### src/rtl/dc_bsp_pkg.sv
// -----------------------------------------------------------------------------
// dc_bsp_pkg
//   Shared BSP constants: interrupt bit assignments of the ASP sources, the
//   number of AVMM-visible interrupt sources and the word-address map and
//   control-bit positions of the ASP interrupt controller CSR block.
//   No ports (package).
// -----------------------------------------------------------------------------
package dc_bsp_pkg;

  // Bit position of each ASP interrupt source inside the irq_src vector.
  localparam int BSP_DMA_0_IRQ_BIT       = 0;
  localparam int BSP_KERNEL_IRQ_BIT      = 1;
  localparam int BSP_DMA_1_IRQ_BIT       = 2;
  localparam int BSP_AVMM_NUM_IRQ_USED   = 3;
  localparam int BSP_NUM_INTERRUPT_LINES = 4;

  // Bit positions inside the interrupt controller CTRL register.
  localparam int IRQ_CTRL_GEN_EN_BIT  = 0;
  localparam int IRQ_CTRL_CNT_CLR_BIT = 1;

  // CSR word addresses (64-bit words). COUNT[i] lives at IRQ_CSR_COUNT0 + i.
  typedef enum logic [3:0] {
    IRQ_CSR_STATUS  = 4'd0,
    IRQ_CSR_PENDING = 4'd1,
    IRQ_CSR_ENABLE  = 4'd2,
    IRQ_CSR_MODE    = 4'd3,
    IRQ_CSR_CTRL    = 4'd4,
    IRQ_CSR_COUNT0  = 4'd8
  } irq_csr_addr_e;

endpackage : dc_bsp_pkg

### src/rtl/asp_irq_src_slice.sv
// -----------------------------------------------------------------------------
// asp_irq_src_slice
//   Per-source state of the ASP interrupt controller: previous source sample,
//   pending flag, edge/level mode bit, enable mask bit and a saturating count
//   of pending-set events.
// Ports
//   clk, reset_n   clock, asynchronous active-low reset
//   src_i          level-high interrupt source
//   mode_we_i/_wd_i   MODE bit write strobe / data (1 = edge, 0 = level)
//   en_we_i/en_wd_i   ENABLE bit write strobe / data
//   w1c_i          write-1-to-clear strobe for the pending flag
//   cnt_clr_i      zero the event counter (wins over an increment)
//   pend_o, mode_o, en_o, cnt_o   register contents
// -----------------------------------------------------------------------------
module asp_irq_src_slice
  import dc_bsp_pkg::*;
#(
  parameter int CNT_W = 32
) (
  input  logic             clk,
  input  logic             reset_n,
  input  logic             src_i,
  input  logic             mode_we_i,
  input  logic             mode_wd_i,
  input  logic             en_we_i,
  input  logic             en_wd_i,
  input  logic             w1c_i,
  input  logic             cnt_clr_i,
  output logic             pend_o,
  output logic             mode_o,
  output logic             en_o,
  output logic [CNT_W-1:0] cnt_o
);

  logic             src_q,  src_d;
  logic             pend_q, pend_d;
  logic             mode_q, mode_d;
  logic             en_q,   en_d;
  logic [CNT_W-1:0] cnt_q,  cnt_d;
  logic             set_evt;
  logic             pend_rise;

  // Increment that sticks at all-ones instead of wrapping.
  function automatic logic [CNT_W-1:0] sat_inc(input logic [CNT_W-1:0] v);
    return (&v) ? v : v + 1'b1;
  endfunction

  always_comb begin
    set_evt   = mode_q ? (src_i & ~src_q) : src_i;
    // Set is OR-ed in after the clear so a coincident set always wins.
    pend_d    = set_evt | (pend_q & ~w1c_i);
    pend_rise = pend_d & ~pend_q;
    src_d     = src_i;
    mode_d    = mode_we_i ? mode_wd_i : mode_q;
    en_d      = en_we_i ? en_wd_i : en_q;
    if (cnt_clr_i) begin
      cnt_d = '0;
    end else if (pend_rise) begin
      cnt_d = sat_inc(cnt_q);
    end else begin
      cnt_d = cnt_q;
    end
  end

  always_ff @(posedge clk or negedge reset_n) begin
    if (!reset_n) begin
      src_q  <= 1'b0;
      pend_q <= 1'b0;
      mode_q <= 1'b1;
      en_q   <= 1'b0;
      cnt_q  <= '0;
    end else begin
      src_q  <= src_d;
      pend_q <= pend_d;
      mode_q <= mode_d;
      en_q   <= en_d;
      cnt_q  <= cnt_d;
    end
  end

  assign pend_o = pend_q;
  assign mode_o = mode_q;
  assign en_o   = en_q;
  assign cnt_o  = cnt_q;

endmodule : asp_irq_src_slice

### src/rtl/asp_irq_ctrl.sv
// -----------------------------------------------------------------------------
// asp_irq_ctrl
//   Aggregates the ASP interrupt sources (DMA_0, kernel, DMA_1) into the single
//   level-high IRQ line sent to the host, with a 64-bit AVMM CSR slave exposing
//   status, pending (W1C), enable, mode, control and per-source event counts.
// Ports
//   clk, reset_n        clock, asynchronous active-low reset
//   irq_src             level-high interrupt sources
//   csr_address         CSR word address
//   csr_read/csr_write  read / write request (never stalled)
//   csr_writedata       write data
//   csr_byteenable      write byte enables
//   csr_waitrequest     always 0
//   csr_readdata        read data, held between responses
//   csr_readdatavalid   one-cycle read response strobe
//   irq_out             aggregated interrupt to host
// -----------------------------------------------------------------------------
module asp_irq_ctrl
  import dc_bsp_pkg::*;
#(
  parameter int NUM_IRQ    = BSP_AVMM_NUM_IRQ_USED,
  parameter int CSR_ADDR_W = 4,
  parameter int CNT_W      = 32
) (
  input  logic                  clk,
  input  logic                  reset_n,
  input  logic [NUM_IRQ-1:0]    irq_src,
  input  logic [CSR_ADDR_W-1:0] csr_address,
  input  logic                  csr_read,
  input  logic                  csr_write,
  input  logic [63:0]           csr_writedata,
  input  logic [7:0]            csr_byteenable,
  output logic                  csr_waitrequest,
  output logic [63:0]           csr_readdata,
  output logic                  csr_readdatavalid,
  output logic                  irq_out
);

  localparam logic [CSR_ADDR_W-1:0] ADDR_STATUS  = CSR_ADDR_W'(IRQ_CSR_STATUS);
  localparam logic [CSR_ADDR_W-1:0] ADDR_PENDING = CSR_ADDR_W'(IRQ_CSR_PENDING);
  localparam logic [CSR_ADDR_W-1:0] ADDR_ENABLE  = CSR_ADDR_W'(IRQ_CSR_ENABLE);
  localparam logic [CSR_ADDR_W-1:0] ADDR_MODE    = CSR_ADDR_W'(IRQ_CSR_MODE);
  localparam logic [CSR_ADDR_W-1:0] ADDR_CTRL    = CSR_ADDR_W'(IRQ_CSR_CTRL);

  logic [NUM_IRQ-1:0] pend_vec;
  logic [NUM_IRQ-1:0] mode_vec;
  logic [NUM_IRQ-1:0] en_vec;
  logic [CNT_W-1:0]   cnt_arr [NUM_IRQ];

  logic               gen_en_q,  gen_en_d;
  logic               irq_out_q, irq_out_d;
  logic               rvalid_q,  rvalid_d;
  logic [63:0]        rdata_q,   rdata_d;
  logic [63:0]        rd_mux;

  logic               wr_b0;
  logic               we_pend;
  logic               we_en;
  logic               we_mode;
  logic               we_ctrl;
  logic               cnt_clr;
  logic               unused_ok;

  // Every stored bit (at most 8 sources, CTRL bits 0..1) lives in byte 0,
  // so byte 0's enable gates all writes; higher bytes carry nothing.
  assign wr_b0   = csr_write & csr_byteenable[0];
  assign we_pend = wr_b0 && (csr_address == ADDR_PENDING);
  assign we_en   = wr_b0 && (csr_address == ADDR_ENABLE);
  assign we_mode = wr_b0 && (csr_address == ADDR_MODE);
  assign we_ctrl = wr_b0 && (csr_address == ADDR_CTRL);
  // Counter clear is a write strobe only; nothing is stored, so it reads 0.
  assign cnt_clr = we_ctrl & csr_writedata[IRQ_CTRL_CNT_CLR_BIT];

  assign unused_ok = ^{csr_writedata, csr_byteenable};

  for (genvar i = 0; i < NUM_IRQ; i++) begin : g_src
    asp_irq_src_slice #(
      .CNT_W (CNT_W)
    ) u_slice (
      .clk       (clk),
      .reset_n   (reset_n),
      .src_i     (irq_src[i]),
      .mode_we_i (we_mode),
      .mode_wd_i (csr_writedata[i]),
      .en_we_i   (we_en),
      .en_wd_i   (csr_writedata[i]),
      .w1c_i     (we_pend & csr_writedata[i]),
      .cnt_clr_i (cnt_clr),
      .pend_o    (pend_vec[i]),
      .mode_o    (mode_vec[i]),
      .en_o      (en_vec[i]),
      .cnt_o     (cnt_arr[i])
    );
  end

  // Read mux samples register state before this edge's writes take effect.
  always_comb begin
    rd_mux = '0;
    if (csr_address == ADDR_STATUS) begin
      rd_mux[NUM_IRQ-1:0] = irq_src;
    end else if (csr_address == ADDR_PENDING) begin
      rd_mux[NUM_IRQ-1:0] = pend_vec;
    end else if (csr_address == ADDR_ENABLE) begin
      rd_mux[NUM_IRQ-1:0] = en_vec;
    end else if (csr_address == ADDR_MODE) begin
      rd_mux[NUM_IRQ-1:0] = mode_vec;
    end else if (csr_address == ADDR_CTRL) begin
      rd_mux[IRQ_CTRL_GEN_EN_BIT] = gen_en_q;
    end else begin
      for (int i = 0; i < NUM_IRQ; i++) begin
        if (csr_address == CSR_ADDR_W'(int'(IRQ_CSR_COUNT0) + i)) begin
          rd_mux[CNT_W-1:0] = cnt_arr[i];
        end
      end
    end
  end

  always_comb begin
    gen_en_d  = we_ctrl ? csr_writedata[IRQ_CTRL_GEN_EN_BIT] : gen_en_q;
    // Built from the registered pending flags: one edge to latch pending,
    // a second edge to drive irq_out.
    irq_out_d = gen_en_q & (|(pend_vec & en_vec));
    rvalid_d  = csr_read;
    rdata_d   = csr_read ? rd_mux : rdata_q;
  end

  always_ff @(posedge clk or negedge reset_n) begin
    if (!reset_n) begin
      gen_en_q  <= 1'b0;
      irq_out_q <= 1'b0;
      rvalid_q  <= 1'b0;
      rdata_q   <= '0;
    end else begin
      gen_en_q  <= gen_en_d;
      irq_out_q <= irq_out_d;
      rvalid_q  <= rvalid_d;
      rdata_q   <= rdata_d;
    end
  end

  assign csr_waitrequest   = 1'b0;
  assign csr_readdata      = rdata_q;
  assign csr_readdatavalid = rvalid_q;
  assign irq_out           = irq_out_q;

endmodule : asp_irq_ctrl

### config.mk
export PLATFORM = asap7
export DESIGN_NAME = asp_irq_ctrl
export DESIGN_NICKNAME = d
export VERILOG_FILES = /design/src/rtl/dc_bsp_pkg.sv /design/src/rtl/asp_irq_src_slice.sv /design/src/rtl/asp_irq_ctrl.sv
export SDC_FILE = /design/constraint.sdc
export NUM_CORES = 1
export LEC_CHECK = 0
export ABC_AREA = 1
export BUFFER_PORTS_ARGS = -buffer_cell BUFx2_ASAP7_75t_R
export CORE_MARGIN = 1.2
export CORE_UTILIZATION = 45
export CORNER = TC
export DETAILED_ROUTE_END_ITERATION = 8
export PLACE_DENSITY = 0.69
export SLEW_MARGIN = 20
export SYNTH_ARGS = -nofsm -noshare
export SYNTH_HDL_FRONTEND = slang
export SYNTH_SLANG_ARGS = --single-unit
### constraint.sdc
# times in ps, capacitances in fF
create_clock -name clk -period 330 [get_ports clk]
set_input_delay 0 -clock clk [delete_from_list [all_inputs] [get_ports clk]]
set_output_delay 0 -clock clk [all_outputs]
set_load 0.5 [all_outputs]
### After elaboration in Yosys (flattened, before gate mapping)

Index checks and enable logic that the tools add are counted.

* register bits: 143
* latch bits: 0
* RAM bits: 0
* bits in read-only memories: 0
* input port bits: 83
* output and inout bits: 67
* logic and storage cells: 100
* memories kept: 0

* add/sub/neg operators: 3
* multiply operators: 0
* divide/modulo/power cells: 0
* $lt $le $gt $ge: 0
* equal/unequal tests: 10
* shifts and indexed selects: 0
* mux-type cells: 25
* bitwise operators: 28
* reductions and logical operators: 15

Operators by type and width (number)
* $mux 32: 12
* $mux 29: 4
* $add 32x1->32 const B: 3
* $reduce_and 32->1: 3
* $mux 31: 1
* $and 1x1->1: 15
* $eq 4x4->1 const B: 3
* $mux 3: 4
* $not 1->1: 9
* $eq 4x2->1 const B: 2
* $ne 2x2->1 const B: 3
* $reduce_and 2->1: 3
* $reduce_bool 2->1: 3
* $eq 4x1->1 const B: 1
* $eq 4x3->1 const B: 1
* $logic_and 1x1->1: 4
* $logic_not 4->1: 1
* $mux 1: 4
* $and 3x3->3: 1
* $or 1x1->1: 3
* $reduce_or 3->1: 1

### Logic depth before layout (Yosys ltp)

Gate-level depths: netlist of run 1.

* depth in word-level cells: 9
* depth in mapped cells: 11
* gate-level depth less buffers: 10

### Cells and area by module

From an unflattened synthesis of run 1, not the netlist that was laid out.

* cells, all modules: 1347
* area, all modules: 171.330 µm²

By module, submodules not included
* asp_irq_src_slice: instances 3, cells an instance 353, area an instance 44.163 µm², sequential area each 13.647 µm²
* asp_irq_ctrl: instances 1, cells an instance 288, area an instance 38.841 µm², sequential area each 13.268 µm²

### Worst setup path before layout of run 1

Ideal clock, no wire load.

* path kind: register -> register
* start: register g_src[0].u_slice.cnt_q[0]
* end: register g_src[0].u_slice.cnt_q[21]
* library setup time: 26.9 ps
* data arrival time: 315.0 ps
* data required time: 303.1 ps
* path slack: -11.9 ps
* stages on the path, launching flop included: 10
* path buffers: 1
* clock period less this slack: 341.9 ps
* cells stage by stage: DFFASRHQNx1 > NOR2x2 > NAND2x2 > NOR2x2 > NAND2x2 > NOR2x2 > NAND3x1 > AOI21x1 > BUFx3 > OAI21x1

* cells in the longest elaborated chain, start to end: 4
* elaborated cells on any way between the ends: 7
* those cells by class: add/sub: 1; eq/ne: 1; mux: 3; reduce/logical: 2

RTL lines
* from (decl): line asp_irq_src_slice.sv:39 `logic [CNT_W-1:0] cnt_q, cnt_d;`
* from (signal assigned): line asp_irq_src_slice.sv:77 `cnt_q <= cnt_d;`
* $add 32x1->32: line asp_irq_src_slice.sv:45 `return (&v) ? v : v + 1'b1;`
* $mux 32: line asp_irq_src_slice.sv:45
* $mux 32: line asp_irq_src_slice.sv:58 `end else if (pend_rise) begin`
* $mux 32: line asp_irq_src_slice.sv:56 `if (cnt_clr_i) begin`

Several ways; a longest one is shown, not always the timed one. The select of a mux whose other input is x is not followed.
A chain may end at the register's enable or synchronous reset.

### Worst setup path after layout of run 1

* start: register g_src[0].u_slice.cnt_q[8]
* end: register g_src[0].u_slice.cnt_q[1]

* cells in the longest elaborated chain, start to end: 3

RTL lines (line)
* $reduce_and 32->1: asp_irq_src_slice.sv:45
* $ne 2x2->1 (no line)
* $reduce_and 2->1 (no line)

Every way passes these cells.

==> impl_metrics.yaml, run 1 <==
drt:
  wire_per_inst_um: 2.09
  wl_m2_mm: 1.22
  viasPerCell: 6.87
  first_iter_violations: 291
  dr_wl_m3_mm: 1.66
  vias: 10700
  drc_errors: 0
  firstDrtPassIters: 4
  wl_m4_um: 340
  wl_mm: 3.26
  drt.antenna.violating_nets: 0
floorplan:
  core_um2: 304
  num_rows: 64
  start_util: 0.462
  die_h_um: 20.1
  io_pins: 150
  die_x_um: 20.1
  die-area_um2: 403
global_route:
  grt_pass1_wl_mm: 5.10
  overflow: 0
  grt_max_degree: 42
  grt_pass1_vias: 9771
  track_usage: 0.0983
timing:
  slew_headroom: 0.338
  min_period_ps: 324
  hold_viol_final: 0
  fin_ws_ps: 5.74
  setup_tns_ps: 0
  skew_ps: 6.51
  finalCritPeriodShare: 0.983
  maxSlewViolCount: 0
  final-setup-viol-count: 0
  max_freq_ghz: 3.08
  max_slew.worst_pin.slew_ps: 212
power:
  power_leakage_nw: 128
  power.density_nw_per_um2: 8050
  irDropWorstVdd_v: 0.00338
  total_power_mw: 1.36
logic_synthesis:
  seq_area_frac_synth: 0.386
  synthTopCellsByArea: "DFFASRHQNx1 39%, NOR2x1 9.5%, NAND2x1 8.0%"
  synth_async_sr_flop_share: 1.00
  syn_area_per_cell_um2: 0.128
  synthFlopType: "DFFASRHQNx1"
  yosysWarnings: 1
  ys_types: 35
  synth_top_area_frac: 0.386
  ys_ff_latch: 143
  syn_area_um2: 140
  yosys.area.top_type: "DFFASRHQNx1"
  netlist_instances: 1098
critical_path:
  endpoint_kind: "flip-flop"
  cp_top_family: "simple AND/OR/NAND/NOR gates"
  crit_path_start_kind: "flip-flop"
  slowest_delay_ps: 67
  path_max_fanout: 14
  critPathSlowestCell: "DFFASRHQNx1"
  cp_cell_sequence: "NOR2x1, NAND2x1, NOR2x1, NAND2x2, NOR2x2, NAND2x1, OAI21x1, BUFx4f, NOR2x1, NOR2x1, NOR2x1"
  cp.buffers_inverters: 1
  path_common_cell: "NOR2x1"
  crit_type: "reg2reg"
  arrival_ps: 389
  required_ps: 395
cells_and_area:
  diodes: 0
  fin_nets: 1504
  finish.utilization: 0.554
  layout-drive-gt1-share: 0.244
  fill_cells: 1623
  area_growth_pct: 19.9
placed_design:
  place.gp.congestion: 0.589
  io_buffers: 48
  hpwl_mm: 2.42
  pre_cts_slack_ps: 4.47
clock_network:
  clk_latency_ps: 87
  cts_root_buffer: "BUFx4"
  cts_buffers: 17
  path_clk_slew_ps: 16
  cts_tree: "done"
  clock_sinks: 143
  cts_buffer_depth: 2
  h-tree-depth: 4
run_status:
  status: "completed"
job:
  maxCapViolCount: 0
min_path:
  hold_path.class: "in2reg"
==> cell type report <==
class	count	area (um2)	share of cell area
repair buffers	203	16.9	0.100
inverters	174	7.70	0.0457
clock inverters	8	0.612	0.00364
multi-input cells	706	73.1	0.434
flip-flops and latches	143	54.2	0.322
well taps	128	3.73	0.0222
clock buffers	24	4.48	0.0266
tie cells	176	7.70	0.0457
==> cells in the final DEF, fill, tap and decap left out, drive strengths merged <==
cell / instances
AND2: 32
TIEHI: 143
BUF: 227
OR4: 5
NAND3: 14
OR2: 3
TIELO: 33
NOR3: 10
AO21: 67
AND4: 8
NOR2: 155
OA21: 36
OR3: 12
AND5: 3
AO31: 1
AOI211: 6
AO221: 1
NAND2: 130
AOI21: 43
AOI221: 1
XOR2: 7
AO22: 16
OAI22: 6
DFFASRHQN: 143
XNOR2: 1
INV: 182
OA22: 23
AOI22: 20
AND3: 34
OAI21: 72
==> synth_stat cells (all sizes together) (3+ instances only) <==
| cell type | number |
|---|---|
| INV | 174 |
| NOR2 | 155 |
| DFFASRHQN | 143 |
| NAND2 | 130 |
| BUF | 73 |
| OAI21 | 72 |
| AO21 | 67 |
| AOI21 | 43 |
| OA21 | 36 |
| AND3 | 34 |
| AND2 | 32 |
| OA22 | 23 |
| AOI22 | 20 |
| AO22 | 16 |
| NAND3 | 14 |
| OR3 | 12 |
| NOR3 | 10 |
| AND4 | 8 |
| XOR2 | 7 |
| AOI211 | 6 |
| OAI22 | 6 |
| OR4 | 5 |
| AND5 | 3 |
| OR2 | 3 |
==> worst reg2reg max path: stages, from the launching register on <==
cell         delay, ps
DFFASRHQNx1         67
NOR2x1              26
NAND2x1             22
NOR2x1              23
NAND2x2             23
NOR2x2              20
NAND2x1             22
OAI21x1             18
BUFx4f              34
NOR2x1              23
NOR2x1              15
NOR2x1              12
==> repair_timing <==
item | 4_1_cts | 5_1_grt
hold buffers | 59 | 0
hold endpoints to repair | 108 | 0
setup buffers | 0 | 15
setup endpoints to repair | 0 | 19
==> final timing paths <==
kind	start	cells after the start	endpoint	slack, ps
worst max-delay path	g_src[0].u_slice.cnt_o[8]	11	g_src[0].u_slice.cnt_o[1]	6
worst min-delay path	csr_writedata[1]	5	g_src[1].u_slice.mode_o	3
worst max register to register	g_src[0].u_slice.cnt_o[8]	11	g_src[0].u_slice.cnt_o[1]	6
worst min register to register	csr_readdata[7]	1	csr_readdata[7]	58
max in group asynchronous	reset_n	7	csr_readdata[14]	197
min in group asynchronous	reset_n	6	g_src[1].u_slice.cnt_o[19]	3
==> state kept, by name, summed over array words and instances (netlist names) <==
name,count
g_src.u_slice.cnt_o,96
g_src.u_slice.src_q,3
g_src.u_slice.mode_o,3
csr_readdatavalid,1
g_src.u_slice.en_o,3
irq_out,1
csr_readdata,32
g_src.u_slice.pend_o,3
gen_en_q,1
==> per-stage QoR <==
step	cells	area [um2]	hold WS, ps
finish	1562	168	2.69
global route	1562	168	0.168
CTS	1547	167	0.270
detailed placement	1456	157	8.51
global placement	1456	157	8.44
floorplan	1272	148	-26.7
==> layer usage <==
layer	track usage	part of all wire
M7	0	0
M6	0	0
M5	0.0154	0.014
M4	0.0238	0.10
M3	0.204	0.51
M2	0.234	0.37
==> logic make-up (layout without fill, tap and decap cells) <==
logic type	Yosys count	count (layout)	share of synthesized area
AO/OA/AOI/OAI	292	292	0.241
XOR/XNOR	8	8	0.00914
buffers and inverters	247	409	0.0941
flip-flops	143	143	0.386
other	2	176	0.000623
AND/OR/NAND/NOR	406	406	0.269
==> power breakdown <==
group          leakage (nW)  switching [mW]  internal (mW)
Sequential             23.9          0.0554          0.465
Clock                  7.23           0.211          0.285
Combinational          97.1           0.183          0.156
Note: power is estimated with default switching activity, not from simulation.
==> run 2: changes to the inputs <==
--- a/config.mk
+++ b/config.mk
@@ -11,6 +11,7 @@
 export CORE_UTILIZATION = 45
 export CORNER = TC
 export DETAILED_ROUTE_END_ITERATION = 8
+export MAX_ROUTING_LAYER = M5
 export PLACE_DENSITY = 0.69
 export SLEW_MARGIN = 20
 export SYNTH_ARGS = -nofsm -noshare
==> run 2 against run 1 <==
Net effect:
- the run now ends with hold timing unresolved
- hold slack got worse by 3.3 ps
- routed wire length fell by 2.5%
- non-clock buffer count is 4 lower
- sequential cell count did not move
- setup slack improved by 7.9 ps
- sequential share of layout area increased by 0.13 points
- first-iteration DRC count grew 5.8%
- final cell count down 0.26%
- die area did not move
- critical endpoint is now g_src[2].u_slice.cnt_o[25]
==> impl_metrics.yaml, run 2 (synthesized netlist as in run 1, its figures left out) <==
run_status:
  status: "finished with violations"
  violations: "hold timing"
clock_network:
  path_clk_slew_ps: 17
  clk_latency_ps: 89
  cts_buffers: 17
  cts_root_buffer: "BUFx4"
  cts_tree: "done"
  cts_buffer_depth: 2
  clock_sinks: 143
  h-tree-depth: 4
critical_path:
  crit_path_start_kind: "flip-flop"
  cp_cell_sequence: "INVx1, NAND3x1, NOR2x1, NAND2x1, INVx1, NAND2x1, OAI21x1, BUFx3, OAI21x1, NOR2x1"
  slowest_delay_ps: 73
  path_max_fanout: 11
  endpoint_kind: "flip-flop"
  crit_type: "reg2reg"
  arrival_ps: 381
  critPathSlowestCell: "DFFASRHQNx1"
  required_ps: 395
timing:
  skew_ps: 9.29
  hold_viol_final: 2
  min_period_ps: 316
  max_slew.worst_pin.slew_ps: 226
  slew_headroom: 0.294
  max_freq_ghz: 3.16
  final-setup-viol-count: 0
  whs_ps: -0.608
  setup_tns_ps: 0
  rsz0062_at_grt: "no"
  maxSlewViolCount: 0
  finalCritPeriodShare: 0.959
floorplan:
  io_pins: 150
  die-area_um2: 403
  num_rows: 64
  start_util: 0.462
  core_um2: 304
  die_h_um: 20.1
  die_x_um: 20.1
global_route:
  grt_pass1_wl_mm: 4.97
  grt_max_degree: 52
  overflow: 0
  grt_pass1_vias: 9560
  track_usage: 0.125
job:
  maxCapViolCount: 0
cells_and_area:
  fill_cells: 1636
  multiInputGateArea_um2: 73.0
  area_growth_pct: 19.4
  final_area_um2: 168
  most-common-layout-cells: "170 x INVx1, 151 x NOR2x1, 143 x DFFASRHQNx1, 143 x TIEHIx1, 128 x NAND2x1"
  fin_nets: 1500
  seqCellArea_um2: 54.2
  layout_commonest_cell: "INVx1"
  largest_reg_flops: 96
  diodes: 0
  layout-drive-gt1-share: 0.241
placed_design:
  place.gp.congestion: 0.636
  hpwl_mm: 2.41
  io_buffers: 48
  dpl_cell_area_um2: 157
power:
  total_power_mw: 1.35
  power_leakage_nw: 127
  power.density_nw_per_um2: 8040
  irDropWorstVdd_v: 0.00355
drt:
  viasPerCell: 6.73
  drt.antenna.violating_nets: 0
  vias: 10500
  firstDrtPassIters: 4
  wl_mm: 3.18
  first_iter_violations: 308
  wire_per_inst_um: 2.04
  drc_errors: 0
min_path:
  hold_path.class: "in2reg"
run 2: cell count changes in the layout (fill, tap and decap cells not counted), sizes merged:
cell | before | now
BUF | 227 | 220
INV | 182 | 185
run 2: timing repair:
| item | CTS | global route |
|---|---|---|
| setup endpoints to repair | 1 | 27 |
| resized for setup | 1 | 2 |
| setup buffers | 0 | 12 |
| pin swaps | 0 | 3 |
| hold endpoints to repair | 96 | 3 |
| hold buffers | 57 | 2 |
run 2: critical path: cells and delay by family, from the launching register on:
| kind | cells | cell delay [ps] |
|---|---|---|
| AOI/OAI and AO/OA | 2 | 59 |
| DFF | 1 | 73 |
| buffers and inverters | 3 | 79 |
| and+or+nand+nor | 5 | 79 |
run 2: layout make-up:
type                       count  share of cell area
clock buffer                  21              0.0242
clock inverter                11             0.00574
inverter                     174              0.0459
multi-input combinational    706               0.435
sequential                   143               0.323
tap                          128              0.0223
tie                          176              0.0459
timing repair buffer         199              0.0976
run 2: worst paths after layout:
check,startpoint,slack [ps],cells past startpoint,endpoint
setup / recovery,g_src[2].u_slice.cnt_o[4],14,10,g_src[2].u_slice.cnt_o[25]
setup reg to reg,g_src[2].u_slice.cnt_o[4],14,10,g_src[2].u_slice.cnt_o[25]
min in group asynchronous,reset_n,9,6,g_src[1].u_slice.cnt_o[25]
max in group asynchronous,reset_n,205,5,g_src[2].u_slice.mode_o
hold / removal,csr_writedata[1],-0.6,5,g_src[1].u_slice.en_o
hold reg to reg,csr_readdata[14],59,1,csr_readdata[14]
run 2: power by group:
group | switching, mW | internal, mW | leakage [nW]
Sequential | 0.0556 | 0.465 | 23.9
Combinational | 0.182 | 0.154 | 95.9
Clock | 0.222 | 0.268 | 7.15
run 2: metal layers:
| layer | wire [um] | part of all wire | GRT usage |
|---|---|---|---|
| M4 | 291 | 0.091 | 0.0214 |
| M2 | 1250 | 0.39 | 0.230 |
| M3 | 1590 | 0.50 | 0.196 |
| M6 | 0 | 0 | - |
| M5 | 55 | 0.017 | 0.0175 |
| M7 | 0 | 0 | - |
run 2: stage by stage:
step / setup WS (ps) / util / std cells
final: 13.6 / 0.551 / 1558
after global routing: 0.0948 / 0.551 / 1558
after CTS: 2.93 / 0.547 / 1544
after detailed placement: 3.19 / 0.517 / 1455
after global placement: 10.0 / 0.517 / 1455
after floorplan: -1.21 / - / 1272
==> run 3: changes to the inputs <==
--- a/config.mk
+++ b/config.mk
@@ -8,11 +8,10 @@
 export ABC_AREA = 1
 export BUFFER_PORTS_ARGS = -buffer_cell BUFx2_ASAP7_75t_R
 export CORE_MARGIN = 1.2
-export CORE_UTILIZATION = 45
+export CORE_UTILIZATION = 30
 export CORNER = TC
 export DETAILED_ROUTE_END_ITERATION = 8
 export MAX_ROUTING_LAYER = M5
-export PLACE_DENSITY = 0.69
 export SLEW_MARGIN = 20
 export SYNTH_ARGS = -nofsm -noshare
 export SYNTH_HDL_FRONTEND = slang
==> run 3 against run 2 <==
Net effect:
- the flow now finishes without violations
- sequential cell count did not move
- combinational power barely moved
- maximum frequency fell by 0.58%
- first-iteration DRC count fell by 34%
==> impl_metrics.yaml, run 3 (synthesized netlist as in run 1, its figures left out) <==
clock_network:
  h-tree-depth: 4
  cts_root_buffer: "BUFx8"
  clock_sinks: 143
  cts_buffers: 17
  cts_tree: "done"
  cts_buffer_depth: 2
  clk_latency_ps: 82
  path_clk_slew_ps: 14
timing:
  slew_headroom: 0.392
  max_slew.worst_pin.slew_ps: 194
  finalCritPeriodShare: 0.964
  skew_ps: 8.49
  max_freq_ghz: 3.14
  min_period_ps: 318
  final-setup-viol-count: 0
  hold_viol_final: 0
  rsz0062_at_grt: "yes"
  setup_tns_ps: 0
  maxSlewViolCount: 0
global_route:
  track_usage: 0.0911
  overflow: 0
  grt_max_degree: 67
  grt_pass1_vias: 9625
  grt_pass1_wl_mm: 5.17
placed_design:
  place.gp.congestion: 0.604
  io_buffers: 48
  dp.cells: 1487
  hpwl_mm: 2.51
critical_path:
  crit_path_start_kind: "flip-flop"
  endpoint_kind: "flip-flop"
  cp_cell_sequence: "NOR2x1, NAND2x1, NOR2x1, NAND2x1, NOR2x1, NAND2x1, OAI21x1, BUFx3, NOR2x1, NOR2x1, NOR2x1"
  path_common_cell: "NOR2x1"
  required_ps: 391
  critPathSlowestCell: "DFFASRHQNx1"
  arrival_ps: 379
  crit_type: "reg2reg"
  path_max_fanout: 13
  slowest_delay_ps: 68
cells_and_area:
  finalNonFillerCells: 1579
  most-common-layout-cells: "170 x INVx1, 151 x NOR2x1, 143 x DFFASRHQNx1, 143 x TIEHIx1, 128 x NAND2x1"
  largest_reg_flops: 96
  finish.utilization: 0.371
  layout_commonest_cell: "INVx1"
  multiInputGateArea_um2: 73.0
  seqCellArea_um2: 54.2
  fill_cells: 2289
  diodes: 0
  fin_nets: 1491
  layout-drive-gt1-share: 0.236
  area_growth_pct: 21.4
power:
  power.density_nw_per_um2: 8950
  irDropWorstVdd_v: 0.00343
  power_leakage_nw: 131
drt:
  drc_errors: 0
  wl_mm: 3.32
  first_iter_violations: 203
  viasPerCell: 6.55
  wire_per_inst_um: 2.10
  vias: 10300
  firstDrtPassIters: 4
  drt.antenna.violating_nets: 0
floorplan:
  core_um2: 460
  die_x_um: 24.0
  die_h_um: 24.0
  num_rows: 79
  io_pins: 150
  start_util: 0.306
  die-area_um2: 578
job:
  maxCapViolCount: 0
min_path:
  hold_path.class: "in2async"
run_status:
  status: "completed"
[run 3: cell types whose count changed in the layout (fill, tap and decap cells not counted), moves of 2 or more]
cell / before / now
BUFx10: 20 / 5
INVx4: 5 / 2
BUFx6f: 6 / 9
BUFx8: 0 / 2
BUFx2: 107 / 96
BUFx16f: 0 / 16
INVx3: 5 / 3
[run 3: layout make-up]
type                    count  area share
multi-input cells         706       0.428
flip-flops and latches    143       0.318
repair buffers            190      0.0932
tie cells                 176      0.0451
inverters                 174      0.0451
clock buffers              23      0.0374
well taps                 158      0.0270
clock inverters             9     0.00616
[run 3: metrics by stage]
step | power, mW | hold WS (ps) | cell area [um2] | setup slack (ps)
floorplan | 0.753 | -26.7 | 148 | -1.21
global placement | 0.843 | 8.86 | 158 | 5.67
detailed placement | 0.846 | 8.95 | 158 | 3.24
CTS | 1.53 | 2.81 | 169 | 1.69
global route | 1.58 | 6.19 | 171 | -3.79
finish | 1.53 | 8.93 | 171 | 11.8
[run 3: final timing paths]
check                                                   to  cells past startpoint  slack (ps)                       start
min in group clk                    g_src[0].u_slice.src_q                      6           9                  irq_src[0]
worst min-delay path            g_src[0].u_slice.cnt_o[13]                      5           9                     reset_n
worst max register to register   g_src[0].u_slice.cnt_o[1]                     11          12  g_src[0].u_slice.cnt_o[19]
worst min register to register             csr_readdata[7]                      1          59             csr_readdata[7]
worst max-delay path             g_src[0].u_slice.cnt_o[1]                     11          12  g_src[0].u_slice.cnt_o[19]
max in group asynchronous          g_src[2].u_slice.mode_o                      5         198                     reset_n
[run 3: repair_timing]
action,in CTS,in global routing
gates resized for setup,0,2
setup buffers,0,12
hold endpoints to repair,63,0
setup endpoints to repair,0,38
hold buffers,48,0
[run 3: power breakdown]
group | total, mW | switching, mW | internal, mW
Combinational | 0.336 | 0.183 | 0.154
Sequential | 0.520 | 0.0539 | 0.466
Clock | 0.670 | 0.251 | 0.419
[run 3: critical path, delay by kind of cell (launching register included)]
family	cells	cell delay, ps
AND/OR/NAND/NOR	9	178
flip-flops	1	68
buffers and inverters	1	34
AO/OA/AOI/OAI	1	16
[run 3: routing by layer]
metal,track usage,vias to the layer above,share of wire,routed length [um]
M1,-,3973,-,-
M2,0.173,5834,0.41,1370
M3,0.138,466,0.49,1620
M4,0.0147,63,0.078,260
M5,0.0156,0,0.021,71
M6,-,0,0,0
M7,-,-,0,0
